<file path="config.mk">
export PLATFORM = ihp-sg13g2
export DESIGN_NAME = spi_cmd_decoder_flat
export DESIGN_NICKNAME = d
export VERILOG_FILES = /design/src/rtl/spi_cmd_decoder_if.sv /design/src/rtl/spi_cmd_decoder.sv /design/src/flat_wrapper.sv
export SDC_FILE = /design/constraint.sdc
export NUM_CORES = 1
export LEC_CHECK = 0
export ABC_AREA = 0
export BUFFER_PORTS_ARGS = -buffer_cell sg13g2_buf_2
export CORE_AREA = 20 20 125 128
export DETAILED_ROUTE_END_ITERATION = 12
export DIE_AREA = 0 0 145 148
export HOLD_SLACK_MARGIN = 0.06
export SYNTH_ARGS = -nofsm -noshare
export SYNTH_HDL_FRONTEND = slang
export SYNTH_SLANG_ARGS = --single-unit
export TNS_END_PERCENT = 1
</file>
<file path="constraint.sdc">
create_clock -name clk -period 1.58 [get_ports clk]
set_clock_uncertainty 0.15 [all_clocks]
set_input_delay 0.158 -clock clk [delete_from_list [all_inputs] [get_ports clk]]
set_output_delay 0.158 -clock clk [all_outputs]
set_load 0.01 [all_outputs]
</file>
<file path="src/rtl/spi_cmd_decoder_if.sv">
// Command-side handshake bundle of the SPI command decoder.
//   cmd_valid   decoded command pending
//   cmd_ready   consumer accepts command when valid & ready
//   cmd_onehot  one-hot opcode index, stable while cmd_valid
//   cmd_data    payload, first received byte in the MSBs
//   cmd_err     1-clk pulse: bad opcode, short frame or checksum fail
//   cmd_ovr     1-clk pulse: frame completed while a command was still pending
//   busy        frame in progress (chip select asserted, synchronised)
// Modports: master = decoder (produces commands), slave = command executor.
interface spi_cmd_decoder_if #(
    parameter int NUM_CMDS   = 4,
    parameter int DATA_BYTES = 2
);
    logic                    cmd_valid;
    logic                    cmd_ready;
    logic [NUM_CMDS-1:0]     cmd_onehot;
    logic [DATA_BYTES*8-1:0] cmd_data;
    logic                    cmd_err;
    logic                    cmd_ovr;
    logic                    busy;

    modport master (
        output cmd_valid, cmd_onehot, cmd_data, cmd_err, cmd_ovr, busy,
        input  cmd_ready
    );

    modport slave (
        input  cmd_valid, cmd_onehot, cmd_data, cmd_err, cmd_ovr, busy,
        output cmd_ready
    );
endinterface

</file>
<file path="src/rtl/spi_cmd_decoder.sv">
// SPI mode-0 slave front end: deframes opcode + payload frames from the external
// master into decoded commands with a valid/ready handshake.
// Ports:
//   clk, rst_n                 system clock, asynchronous active-low reset
//   spi_sclk/spi_cs_n/spi_mosi raw SPI pins (sclk idle low, sampled on rising edge, MSB first)
//   cmd                        spi_cmd_decoder_if.master (valid/ready, onehot, data, err, ovr, busy)
// Build option: define SPI_CMD_CHECKSUM_EN to expect a trailing XOR checksum byte
// (XOR of opcode and all payload bytes) after the payload.
//
// state      | meaning
// -----------+-----------------------------------------------------------
// ST_IDLE    | chip select high, counters cleared
// ST_OPCODE  | shifting the 8-bit opcode
// ST_PAYLOAD | shifting DATA_BYTES payload bytes
// ST_CHECK   | shifting the checksum byte (checksum build only)
// ST_DONE    | frame complete, further bits ignored until cs_n high
// ST_ERROR   | bad opcode or checksum, further bits ignored until cs_n high
module spi_cmd_decoder #(
    parameter int         NUM_CMDS    = 4,
    parameter logic [7:0] CMD_BASE    = 8'h41,
    parameter int         DATA_BYTES  = 2,
    parameter int         SYNC_STAGES = 2
) (
    input  logic             clk,
    input  logic             rst_n,
    input  logic             spi_sclk,
    input  logic             spi_cs_n,
    input  logic             spi_mosi,
    spi_cmd_decoder_if.master cmd
);

    localparam int DW  = DATA_BYTES * 8;
    localparam int BCW = (DATA_BYTES > 1) ? $clog2(DATA_BYTES) : 1;
    localparam logic [BCW-1:0] LAST_BYTE = BCW'(DATA_BYTES - 1);

    typedef enum logic [2:0] {
        ST_IDLE,
        ST_OPCODE,
        ST_PAYLOAD,
        ST_CHECK,
        ST_DONE,
        ST_ERROR
    } state_t;

    state_t state, state_next;

    logic [SYNC_STAGES-1:0] sclk_sync, cs_sync, mosi_sync;
    logic                   sclk_s, cs_s, mosi_s, sclk_d, sclk_rise;

    logic [2:0]          bit_cnt;
    logic [BCW-1:0]      byte_cnt;
    logic [7:0]          shift_reg;
    logic [DW-1:0]       data_reg;
    logic [NUM_CMDS-1:0] onehot_reg;
`ifdef SPI_CMD_CHECKSUM_EN
    logic [7:0]          csum;
`endif

    logic [7:0]          byte_next;
    logic [7:0]          opcode_diff;
    logic [NUM_CMDS-1:0] onehot_next;
    logic                opcode_ok;
    logic [DW-1:0]       data_next;
    logic                bit_last;
    logic                shift_en;
    logic                err_set;
    logic                complete;

    logic                valid_q, err_q, ovr_q;
    logic [NUM_CMDS-1:0] onehot_q;
    logic [DW-1:0]       data_q;

    // Synchronisers; cs_n resets to the deasserted level so reset never looks like a frame start.
    always_ff @(posedge clk or negedge rst_n) begin
        if (!rst_n) begin
            sclk_sync <= '0;
            cs_sync   <= '1;
            mosi_sync <= '0;
            sclk_d    <= 1'b0;
        end else begin
            sclk_sync <= {sclk_sync[SYNC_STAGES-2:0], spi_sclk};
            cs_sync   <= {cs_sync[SYNC_STAGES-2:0], spi_cs_n};
            mosi_sync <= {mosi_sync[SYNC_STAGES-2:0], spi_mosi};
            sclk_d    <= sclk_s;
        end
    end

    assign sclk_s    = sclk_sync[SYNC_STAGES-1];
    assign cs_s      = cs_sync[SYNC_STAGES-1];
    assign mosi_s    = mosi_sync[SYNC_STAGES-1];
    assign sclk_rise = sclk_s & ~sclk_d;

    // Value the shift register takes on this edge; used for decisions on the final bit of a byte.
    assign byte_next   = {shift_reg[6:0], mosi_s};
    assign opcode_diff = byte_next - CMD_BASE;
    assign data_next   = (data_reg << 8) | DW'(byte_next);
    assign bit_last    = (bit_cnt == 3'd7);

    // An opcode below CMD_BASE wraps to a large difference, but is rejected explicitly anyway.
    always_comb begin
        onehot_next = '0;
        for (int k = 0; k < NUM_CMDS; k++) begin
            onehot_next[k] = (opcode_diff == 8'(k));
        end
    end

    assign opcode_ok = (byte_next >= CMD_BASE) && (|onehot_next);

    assign shift_en = sclk_rise && !cs_s &&
                      ((state == ST_OPCODE) || (state == ST_PAYLOAD) || (state == ST_CHECK));

    always_ff @(posedge clk or negedge rst_n) begin
        if (!rst_n) begin
            state <= ST_IDLE;
        end else begin
            state <= state_next;
        end
    end

    always_comb begin
        state_next = state;
        err_set    = 1'b0;
        complete   = 1'b0;
        case (state)
            ST_IDLE: begin
                if (!cs_s) begin
                    state_next = ST_OPCODE;
                end
            end
            ST_OPCODE: begin
                if (cs_s) begin
                    state_next = ST_IDLE;
                    err_set    = 1'b1;
                end else if (sclk_rise && bit_last) begin
                    if (opcode_ok) begin
                        state_next = ST_PAYLOAD;
                    end else begin
                        state_next = ST_ERROR;
                        err_set    = 1'b1;
                    end
                end
            end
            ST_PAYLOAD: begin
                if (cs_s) begin
                    state_next = ST_IDLE;
                    err_set    = 1'b1;
                end else if (sclk_rise && bit_last && (byte_cnt == LAST_BYTE)) begin
`ifdef SPI_CMD_CHECKSUM_EN
                    state_next = ST_CHECK;
`else
                    state_next = ST_DONE;
                    complete   = 1'b1;
`endif
                end
            end
`ifdef SPI_CMD_CHECKSUM_EN
            ST_CHECK: begin
                if (cs_s) begin
                    state_next = ST_IDLE;
                    err_set    = 1'b1;
                end else if (sclk_rise && bit_last) begin
                    if (byte_next == csum) begin
                        state_next = ST_DONE;
                        complete   = 1'b1;
                    end else begin
                        state_next = ST_ERROR;
                        err_set    = 1'b1;
                    end
                end
            end
`endif
            ST_DONE, ST_ERROR: begin
                if (cs_s) begin
                    state_next = ST_IDLE;
                end
            end
            default: begin
                state_next = ST_IDLE;
            end
        endcase
    end

    // Frame datapath; everything is wiped while idle or as soon as cs_n is seen high,
    // so a partial frame never leaks into the next one.
    always_ff @(posedge clk or negedge rst_n) begin
        if (!rst_n) begin
            bit_cnt    <= '0;
            byte_cnt   <= '0;
            shift_reg  <= '0;
            data_reg   <= '0;
            onehot_reg <= '0;
`ifdef SPI_CMD_CHECKSUM_EN
            csum       <= '0;
`endif
        end else if ((state == ST_IDLE) || cs_s) begin
            bit_cnt    <= '0;
            byte_cnt   <= '0;
            shift_reg  <= '0;
            data_reg   <= '0;
            onehot_reg <= '0;
`ifdef SPI_CMD_CHECKSUM_EN
            csum       <= '0;
`endif
        end else if (shift_en) begin
            shift_reg <= byte_next;
            bit_cnt   <= bit_cnt + 3'd1;
            if (bit_last) begin
`ifdef SPI_CMD_CHECKSUM_EN
                csum <= csum ^ byte_next;
`endif
                if (state == ST_OPCODE) begin
                    onehot_reg <= onehot_next;
                end
                if (state == ST_PAYLOAD) begin
                    data_reg <= data_next;
                    byte_cnt <= byte_cnt + BCW'(1);
                end
            end
        end
    end

    // Output handshake. A completion in the same cycle as an accept replaces the
    // accepted command; a completion while one is stuck pending is dropped as overrun.
    always_ff @(posedge clk or negedge rst_n) begin
        if (!rst_n) begin
            valid_q  <= 1'b0;
            onehot_q <= '0;
            data_q   <= '0;
            err_q    <= 1'b0;
            ovr_q    <= 1'b0;
        end else begin
            err_q <= err_set;
            ovr_q <= 1'b0;
            if (complete) begin
                if (!valid_q || cmd.cmd_ready) begin
                    valid_q  <= 1'b1;
                    onehot_q <= onehot_reg;
`ifdef SPI_CMD_CHECKSUM_EN
                    data_q   <= data_reg;
`else
                    data_q   <= data_next;
`endif
                end else begin
                    ovr_q <= 1'b1;
                end
            end else if (valid_q && cmd.cmd_ready) begin
                valid_q <= 1'b0;
            end
        end
    end

    assign cmd.cmd_valid  = valid_q;
    assign cmd.cmd_onehot = onehot_q;
    assign cmd.cmd_data   = data_q;
    assign cmd.cmd_err    = err_q;
    assign cmd.cmd_ovr    = ovr_q;
    assign cmd.busy       = (state != ST_IDLE);

endmodule
</file>
<file path="src/flat_wrapper.sv">
// flat-port wrapper written by rule: the top's interface ports become plain ports
module spi_cmd_decoder_flat 
#(
    parameter int         NUM_CMDS    = 4,
    parameter logic [7:0] CMD_BASE    = 8'h41,
    parameter int         DATA_BYTES  = 2,
    parameter int         SYNC_STAGES = 2
)
  (clk, rst_n, spi_sclk, spi_cs_n, spi_mosi, cmd_cmd_valid, cmd_cmd_onehot, cmd_cmd_data, cmd_cmd_err, cmd_cmd_ovr, cmd_busy, cmd_cmd_ready);
  spi_cmd_decoder_if #(.NUM_CMDS(NUM_CMDS), .DATA_BYTES(DATA_BYTES)) cmd_i ();
  input  logic clk;
  input  logic rst_n;
  input  logic spi_sclk;
  input  logic spi_cs_n;
  input  logic spi_mosi;
  output wire logic [$bits(cmd_i.cmd_valid)-1:0] cmd_cmd_valid;
  output wire logic [$bits(cmd_i.cmd_onehot)-1:0] cmd_cmd_onehot;
  output wire logic [$bits(cmd_i.cmd_data)-1:0] cmd_cmd_data;
  output wire logic [$bits(cmd_i.cmd_err)-1:0] cmd_cmd_err;
  output wire logic [$bits(cmd_i.cmd_ovr)-1:0] cmd_cmd_ovr;
  output wire logic [$bits(cmd_i.busy)-1:0] cmd_busy;
  input wire logic [$bits(cmd_i.cmd_ready)-1:0] cmd_cmd_ready;
  assign cmd_cmd_valid = cmd_i.cmd_valid;
  assign cmd_cmd_onehot = cmd_i.cmd_onehot;
  assign cmd_cmd_data = cmd_i.cmd_data;
  assign cmd_cmd_err = cmd_i.cmd_err;
  assign cmd_cmd_ovr = cmd_i.cmd_ovr;
  assign cmd_busy = cmd_i.busy;
  assign cmd_i.cmd_ready = cmd_cmd_ready;
  spi_cmd_decoder #(.NUM_CMDS(NUM_CMDS), .CMD_BASE(CMD_BASE), .DATA_BYTES(DATA_BYTES), .SYNC_STAGES(SYNC_STAGES)) u_core (.clk(clk), .rst_n(rst_n), .spi_sclk(spi_sclk), .spi_cs_n(spi_cs_n), .spi_mosi(spi_mosi), .cmd(cmd_i));
endmodule
</file>
======== Yosys cells after proc, flatten, opt, wreduce, memory -nomap -nowiden ========
Index checks and enable logic that the tools add are counted.
storage, ports and cells
  output and inout port bits .............. 24
  word-level logic and storage cells ...... 100
  register bits after elaboration ......... 56
  input bits .............................. 6
cells by class
  bitwise logic cells ..................... 3
  $add $sub $neg .......................... 3
  reduce and logical (&&, ||, !) cells .... 27
  mux-type cells .......................... 37
  equal/unequal tests ..................... 14
  order comparisons ....................... 1
operators by type and width
  kind                                                  count
  2-to-1 mux 8 bit                                      4
  2-to-1 mux 3 bit                                      9
  equality test 8 x 2 -> 1 bit (second input constant)  2
  2-to-1 mux 1 bit                                      16
  2-to-1 mux 4 bit                                      4
  OR 16 x 8 -> 16 bit                                   1
  2-to-1 mux 7 bit                                      2
  one-hot mux 3 bit (4 select lines)                    1
  nonzero test 2 bit                                    5
  equality test 3 bit (second input constant)           3
  equality test 8 x 1 -> 1 bit (second input constant)  1
  >= comparator 8 x 7 -> 1 bit (second input constant)  1
  logical NOT 8 bit                                     1
  subtractor 8 x 7 -> 8 bit (second input constant)     1
  equality test 3 x 2 -> 1 bit (second input constant)  2
  logical AND 1 bit                                     6
  != test 3 x 2 -> 1 bit (second input constant)        2
  AND reduction 3 bit                                   2
  logical OR 1 bit                                      4
  != test 2 bit (second input constant)                 2
  AND reduction 2 bit                                   2
  AND reduction 4 bit                                   1
  OR reduction 4 bit                                    1
  adder 3 x 1 -> 3 bit (second input constant)          1
  10 further kinds                                      11

======== Longest topological paths before layout ========
Gate-level depths: netlist of run 1.
  depth after elaboration ................. 9
  gate-level depth with buffers ........... 6
  depth with buffers taken out ............ 4

======== Least setup slack after synthesis of run 1 ========
Ideal clock, no wire load.
  path type ............................... flip-flop to flip-flop
  start point ............................. register u_core.bit_cnt[0]
  end point ............................... register u_core.data_q[2] (netlist: u_core.cmd.cmd_data[2])
  path slack .............................. 0.258 ns
  buffers on the path ..................... 1
  library setup time ...................... 0.123 ns
  period minus slack after synthesis ...... 1.322 ns
  data required time ...................... 1.307 ns
  data arrival time ....................... 1.048 ns
  stages on the path, launching flop included .. 6
  cells stage by stage .................... dfrbpq_1 -> nand3_1 -> nor3_1 -> and3_1 -> buf_8 -> mux2_2
on the way
  longest elaborated chain between the ends .. 7
RTL lines
  element                         RTL line                source
  start: declaration              spi_cmd_decoder.sv:50   logic [2:0] bit_cnt;
  start signal: assignment        spi_cmd_decoder.sv:206  bit_cnt <= bit_cnt + 3'd1;
  equality test 3 bit             spi_cmd_decoder.sv:97   assign bit_last = (bit_cnt == 3'd7);
  logical AND 1 bit (2 in a row)  spi_cmd_decoder.sv:147  end else if (sclk_rise && bit_last && (byte_cnt == LAST_BYTE)) begin
  2-to-1 mux 1 bit                spi_cmd_decoder.sv:147
  2-to-1 mux 1 bit                spi_cmd_decoder.sv:144  if (cs_s) begin
  2-to-1 mux 1 bit                spi_cmd_decoder.sv:124  case (state)
  AND reduction 2 bit (no line)   --
  end signal: assignment          spi_cmd_decoder.sv:241  data_q <= data_next;
  end: declaration                spi_cmd_decoder.sv:71   logic [DW-1:0] data_q;
Every way passes these cells.
A chain may end at the register's enable or synchronous reset.

======== Worst setup path after layout of run 1 ========
  start point ............................. register u_core.state[1]
  end point ............................... register u_core.onehot_q[3] (netlist: u_core.cmd.cmd_onehot[3])
on the way
  longest elaborated chain between the ends .. 3
RTL lines
  element                        RTL line                source
  start: declaration             spi_cmd_decoder.sv:45   state_t state, state_next;
  start signal: assignment       spi_cmd_decoder.sv:116  state <= state_next;
  equality test 3 x 2 -> 1 bit   spi_cmd_decoder.sv:124
  2-to-1 mux 1 bit               spi_cmd_decoder.sv:124
  AND reduction 2 bit (no line)  --
  end signal: assignment         spi_cmd_decoder.sv:237  onehot_q <= onehot_reg;
  end: declaration               spi_cmd_decoder.sv:70   logic [NUM_CMDS-1:0] onehot_q;
Every way passes these cells.

==> impl_metrics.env, run 1 <==
export IMPL_outcome="finished clean"
export IMPL_grt_setup_unrepaired="no"
export IMPL_largest_reg_flops=16
export IMPL_period_share=0.926
export IMPL_area_delta_synth_final_pct=14.6
export IMPL_wl_metal4_um=107
export IMPL_gr_total_overflow=0
export IMPL_design_core_area_um2=10700
export IMPL_synth_fp_nets=198
export IMPL_slew_headroom=0.851
export IMPL_critPathSlowestCell="dfrbpq_1"
export IMPL_synth_cell_types=27
export IMPL_r2r_slack_ns=0.12
export IMPL_hold_path_class="register to register"
export IMPL_fin_crit_ns=1.46
export IMPL_rows=27
export IMPL_nWellTaps=0
export IMPL_initial_core_util=0.403
export IMPL_syn_area_um2=4310
export IMPL_rr_worst_depth=5
export IMPL_cts_buffers=9
export IMPL_htree_levels=3
export IMPL_dr_pass1_iters=4
export IMPL_fin_util=0.462
export IMPL_drt_iter0_drc=53
export IMPL_cp_slowest_stage_delay_ns=0.26
export IMPL_antenna_found_initial=0
export IMPL_mostFrequentLayoutCells="dfrbpq_1, buf_2, mux2_2"
export IMPL_dieArea_um2=21500
export IMPL_synthCells=192
export IMPL_ant_nets=0
export IMPL_dp_hpwl_mm=4.72
export IMPL_worstHoldStart="u_core.sclk_sync[1]"
export IMPL_die_x_um=145
export IMPL_r2r_start="u_core.state[1]"
export IMPL_cp_required_ns=1.54
export IMPL_cts_clk_slew_worst_paths_ns=0.05
export IMPL_ir_drop_mv=3.09
export IMPL_finalSetupTns_ns=0
export IMPL_ys_seq_area_frac=0.637
export IMPL_arrival_ns=1.43
export IMPL_finalSetupViolCount=0
export IMPL_clk_path_buf_depth=2
export IMPL_hold_depth=0
export IMPL_postCtsSetupBuffers=0
export IMPL_muxShareOfSynthArea=0.126
export IMPL_hold_end="u_core.sclk_d"
export IMPL_ys_ff_latch=56
export IMPL_layout_nets=263
export IMPL_drt_wl_total_mm=6.30
export IMPL_ys_warn_count=1
export IMPL_path_buf_inv=2
export IMPL_synth_xor_area_frac=0.0202
export IMPL_gp_congestion=0.508
export IMPL_slew_violations=0
export IMPL_regToRegEndpoint="u_core.cmd.cmd_onehot[3]"
export IMPL_ioPinCount=30
export IMPL_drc=0
export IMPL_route_detailed_wl_per_inst_um=24.7
export IMPL_synth_compound_area_share=0.0539
export IMPL_port_buffers=29
export IMPL_cts_root_buffer="buf_4"
export IMPL_path_cells="inv_1 -> nor4_1 -> and3_1 -> buf_2 -> mux2_2"
export IMPL_grt_total_usage=0.0434
export IMPL_drive_gt1_frac=0.259
export IMPL_powerDensity_nw_per_um2=504
export IMPL_setup_worst_path_end_class="register"
export IMPL_cap_violations=0
export IMPL_synth_simple_area_share=0.133
export IMPL_grt_pass1_vias=1659
export IMPL_startpoint_type="register"
export IMPL_syn_avg_cell_area_um2=22.4
export IMPL_clock_latency_ns=0.23
export IMPL_tightestPinTransition_ns=0.373
export IMPL_fillers=607
export IMPL_hold_violations=0
export IMPL_drv_fanout=0
export IMPL_die_h_um=148
export IMPL_wirelength_metal2_mm=3.16
export IMPL_cp_top_family="simple AND/OR/NAND/NOR gates"
export IMPL_clock_fmax_mhz=684
export IMPL_cts_sinks=56
export IMPL_grt_first_pass_wirelength_mm=10.3
export IMPL_grt_max_degree=9
export IMPL_final_common_cell="dfrbpq_1"
export IMPL_cp_max_fo=8
export IMPL_critPathKind="register to register"
export IMPL_dr_total_vias=1546
export IMPL_num_antenna_cells=0
export IMPL_synth_comb_area_leader="simple AND/OR/NAND/NOR gates"
export IMPL_power_leakage_uw=0.388
export IMPL_wl_metal3_mm=3.03
export IMPL_viasPerCell=6.06
export IMPL_cts_tree="built"
-- per-stage QoR --
| step | std cells | cell area (um^2) | total power, uW | hold WS, ns | worst slack [ns] |
|---|---|---|---|---|---|
| 2_1_floorplan | 192 | 4310 | 1980 | 0.0336 | 0.258 |
| 3_3_place_gp | 238 | 4670 | 2010 | 0.0349 | 0.120 |
| 3_5_place_dp | 238 | 4670 | 2020 | 0.0342 | 0.113 |
| 4_1_cts | 255 | 4940 | 2510 | 0.0678 | 0.0973 |
| 5_1_grt | 255 | 4940 | 2560 | 0.0762 | 0.0242 |
| 6_report | 255 | 4940 | 2490 | 0.0636 | 0.118 |
-- cell type report --
cell class              instances  area [um^2]  share of cell area
multi-input cells             121         1440               0.291
flip-flops and latches         56         2740               0.556
inverters                       8         43.5             0.00882
clock buffers                   9          131              0.0265
repair buffers                 61          582               0.118
-- power breakdown --
part           total (uW)  switching (uW)  internal (uW)
Combinational        77.4            43.1           34.3
Clock                 488             277            210
Sequential           1920            6.06           1920
-- synth_stat cells --
master	count	area, um^2
dfrbpq_1	56	2740
nor4_2	1	21.8
a221oi_1	2	29.0
nor2b_1	1	9.07
nand4_1	4	43.5
or4_1	1	14.5
xor2_1	1	14.5
mux2_1	8	145
nor4_1	3	32.7
a21oi_1	13	118
buf_2	1	9.07
or4_2	1	16.3
a21o_1	2	25.4
xnor2_1	5	72.6
mux2_2	20	399
nor2_1	9	65.3
buf_8	2	47.2
o21ai_1	5	45.4
a21oi_2	1	14.5
and2_1	7	63.5
nor3_1	5	45.4
nand3_1	3	27.2
buf_1	4	29.0
inv_1	8	43.5
nand2b_1	9	81.6
nand2_1	19	138
and3_1	1	12.7
-- cells by family (layout without fill, tap and decap cells) --
kind of cell / count (synthesis) / count (layout)
AO/OA/AOI/OAI: 23 / 23
XOR/XNOR: 6 / 6
buffers and inverters: 15 / 78
flip-flops: 56 / 56
multiplexers: 28 / 28
AND/OR/NAND/NOR: 64 / 64
-- worst register-to-register path, delay by kind of cell, from the launching register on --
family                 cells  stage delay, ns
and+or+nand+nor            2            0.41
buffers and inverters      2            0.32
DFF                        1            0.26
muxes                      1            0.20
-- worst max-delay path by stage --
| stage | slack (ns) | end | cells after the start | startpoint |
|---|---|---|---|---|
| after CTS | 0.1 | u_core.cmd.cmd_onehot[3] | 5 | u_core.state[1] |
| after global placement | 0.12 | u_core.cmd.cmd_data[7] | 5 | u_core.state[1] |
| after global routing | 0.02 | u_core.cmd.cmd_data[10] | 5 | u_core.state[1] |
| final | 0.12 | u_core.cmd.cmd_onehot[3] | 5 | u_core.state[1] |
| after floorplan | 0.26 | u_core.cmd.cmd_data[2] | 5 | u_core.bit_cnt[0] |
| after detailed placement | 0.11 | u_core.cmd.cmd_onehot[3] | 5 | u_core.state[1] |
-- timing repair --
item / 4_1_cts / 5_1_grt
hold buffers: 8 / 0
resized for setup: 0 / 0
hold endpoints to repair: 12 / 0
-- per-layer routing --
| layer | GRT usage | share of wire | up-vias |
|---|---|---|---|
| Metal1 | - | - | 838 |
| Metal4 | 0 | 0.017 | 0 |
| Metal2 | 0.104 | 0.50 | 692 |
| Metal3 | 0.0733 | 0.48 | 16 |
| Metal5 | 0 | 0 | - |
Note: power is estimated with default switching activity, not from simulation.
==> run 2: changes to the inputs <==
--- a/config.mk
+++ b/config.mk
@@ -5,11 +5,11 @@
 export SDC_FILE = /design/constraint.sdc
 export NUM_CORES = 1
 export LEC_CHECK = 0
-export ABC_AREA = 0
+export ABC_AREA = 1
 export BUFFER_PORTS_ARGS = -buffer_cell sg13g2_buf_2
-export CORE_AREA = 20 20 125 128
+export CORE_AREA = 20 20 126 129
 export DETAILED_ROUTE_END_ITERATION = 12
-export DIE_AREA = 0 0 145 148
+export DIE_AREA = 0 0 146 149
 export HOLD_SLACK_MARGIN = 0.06
 export SYNTH_ARGS = -nofsm -noshare
 export SYNTH_HDL_FRONTEND = slang
==> impl_metrics.env, run 2 <==
export IMPL_cts_sinks=56
export IMPL_r2r_slack_ns=0.17
export IMPL_port_buffers=29
export IMPL_cap_violations=0
export IMPL_grt_max_degree=9
export IMPL_drt_wl_total_mm=6.54
export IMPL_dr_pass1_iters=4
export IMPL_synthTopCellsByArea="dfrbpq_1, nand2_1, o21ai_1"
export IMPL_cp_required_ns=1.55
export IMPL_rr_worst_depth=7
export IMPL_finalSetupTns_ns=0
export IMPL_grt_first_pass_wirelength_mm=10.3
export IMPL_ir_drop_mv=4.06
export IMPL_dp_hpwl_mm=5.08
export IMPL_placed_cell_area_um2=4650
export IMPL_yosysMostFrequentCell="dfrbpq_1"
export IMPL_syn_area_um2=4330
export IMPL_initial_core_util=0.388
export IMPL_ys_ff_latch=56
export IMPL_power_leakage_uw=0.409
export IMPL_drt_iter0_drc=50
export IMPL_fin_crit_ns=1.41
export IMPL_synthFlopType="dfrbpq_1"
export IMPL_hold_path_class="register to register"
export IMPL_cts_root_buffer="buf_4"
export IMPL_drive_gt1_frac=0.169
export IMPL_setup_worst_path_end_class="register"
export IMPL_nWellTaps=0
export IMPL_cts_clk_slew_worst_paths_ns=0.05
export IMPL_seq_area_um2=2740
export IMPL_powerDensity_nw_per_um2=616
export IMPL_synthCells=236
export IMPL_cts_tree="built"
export IMPL_hold_depth=0
export IMPL_gp_congestion=0.475
export IMPL_design_core_area_um2=11200
export IMPL_power_total_uw=3030
export IMPL_gr_total_overflow=0
export IMPL_multi_input_area_um2=1340
export IMPL_grt_total_usage=0.0432
export IMPL_syn_avg_cell_area_um2=18.4
export IMPL_arrival_ns=1.38
export IMPL_die_h_um=149
export IMPL_finalSetupViolCount=0
export IMPL_area_delta_synth_final_pct=13.4
export IMPL_dieArea_um2=21800
export IMPL_grt_pass1_vias=1688
export IMPL_clock_latency_ns=0.23
export IMPL_ys_warn_count=1
export IMPL_fillers=700
export IMPL_hold_end="u_core.sclk_d"
export IMPL_mostFrequentLayoutCells="dfrbpq_1, nand2_1, inv_1, buf_2, o21ai_1"
export IMPL_slew_headroom=0.889
export IMPL_cts_buffers=9
export IMPL_drv_fanout=0
export IMPL_rows=28
export IMPL_drc=0
export IMPL_clock_fmax_mhz=711
export IMPL_r2r_start="u_core.state[2]"
export IMPL_worstHoldStart="u_core.sclk_sync[1]"
export IMPL_tightestPinTransition_ns=0.278
export IMPL_synth_fp_nets=242
export IMPL_synth_top_area_frac=0.633
export IMPL_die_x_um=146
export IMPL_regToRegEndpoint="u_core.data_reg[7]"
export IMPL_synth_cell_types=23
export IMPL_grt_setup_unrepaired="no"
export IMPL_route_detailed_wl_per_inst_um=22.2
export IMPL_slew_violations=0
export IMPL_synth_area_leader_cell="dfrbpq_1"
export IMPL_ys_seq_area_frac=0.633
export IMPL_outcome="finished clean"
export IMPL_antenna_found_initial=0
export IMPL_ant_nets=0
export IMPL_htree_levels=3
export IMPL_startpoint_type="register"
export IMPL_viasPerCell=5.50
export IMPL_hold_violations=0
export IMPL_largest_reg_flops=16
export IMPL_dr_total_vias=1622
export IMPL_ioPinCount=30
export IMPL_num_antenna_cells=0
export IMPL_fin_area_um2=4920
export IMPL_critPathKind="register to register"
export IMPL_period_share=0.891
export IMPL_netlist_top_cells_count="dfrbpq_1, nand2_1, inv_1"
export IMPL_clk_path_buf_depth=2
export IMPL_layout_nets=303
export IMPL_final_common_cell="dfrbpq_1"
export IMPL_cp_max_fo=8
run 2: layout make-up:
type | instances | share of cell area
multi-input cells | 143 | 0.272
inverters | 32 | 0.0358
clock buffers | 9 | 0.0266
flip-flops and latches | 56 | 0.558
repair buffers | 55 | 0.107
run 2: where the power goes:
group	switching, uW	internal (uW)
Clock	276	210
Sequential	46.9	2100
Combinational	250	148
Total	572	2460
run 2: kinds of logic after synthesis:
logic type	after synthesis	synth area share
flops	56	0.633
compound gates	39	0.0838
mux	11	0.0461
simple gates	93	0.179
buf+inv	37	0.0582
run 2: repair_timing:
item                      in CTS  in global routing
hold endpoints to repair      11                  0
resized for setup              0                  0
hold buffers                   8                  0
setup buffers                  0                  0
run 2: routing by layer:
metal	global-route usage	routed length (um)	vias up
Metal1	-	-	925
Metal4	0	84	0
Metal5	0	0	-
Metal3	0.0712	3020	19
Metal2	0.106	3440	678
run 2: worst max path at each step:
stage                    startpoint                 endpoint  slack [ns]
detailed placement  u_core.state[2]       u_core.data_reg[3]        0.18
global route        u_core.state[2]       u_core.data_reg[7]        0.06
CTS                 u_core.state[2]       u_core.data_reg[7]        0.15
global placement    u_core.state[2]       u_core.data_reg[7]        0.21
finish              u_core.state[2]       u_core.data_reg[7]        0.17
floorplan           u_core.state[2]  u_core.cmd.cmd_data[13]        0.42
run 2: per-stage QoR:
step | std cells | worst slack (ns) | util | hold WS (ns)
finish | 295 | 0.173 | 0.440 | 0.0733
CTS | 295 | 0.152 | 0.440 | 0.0829
global placement | 278 | 0.209 | 0.416 | 0.0338
floorplan | 236 | 0.416 | - | 0.0336
detailed placement | 278 | 0.181 | 0.416 | 0.0342
global route | 295 | 0.0638 | 0.440 | 0.0902
run 2: worst max-delay path: stages (launching register included):
cell and delay (ns):
dfrbpq_1 0.23, nor3_1 0.23, nor2_2 0.14, nand2_1 0.08, nand2b_2 0.11, buf_2 0.16
nor3_1 0.10, a21o_1 0.09
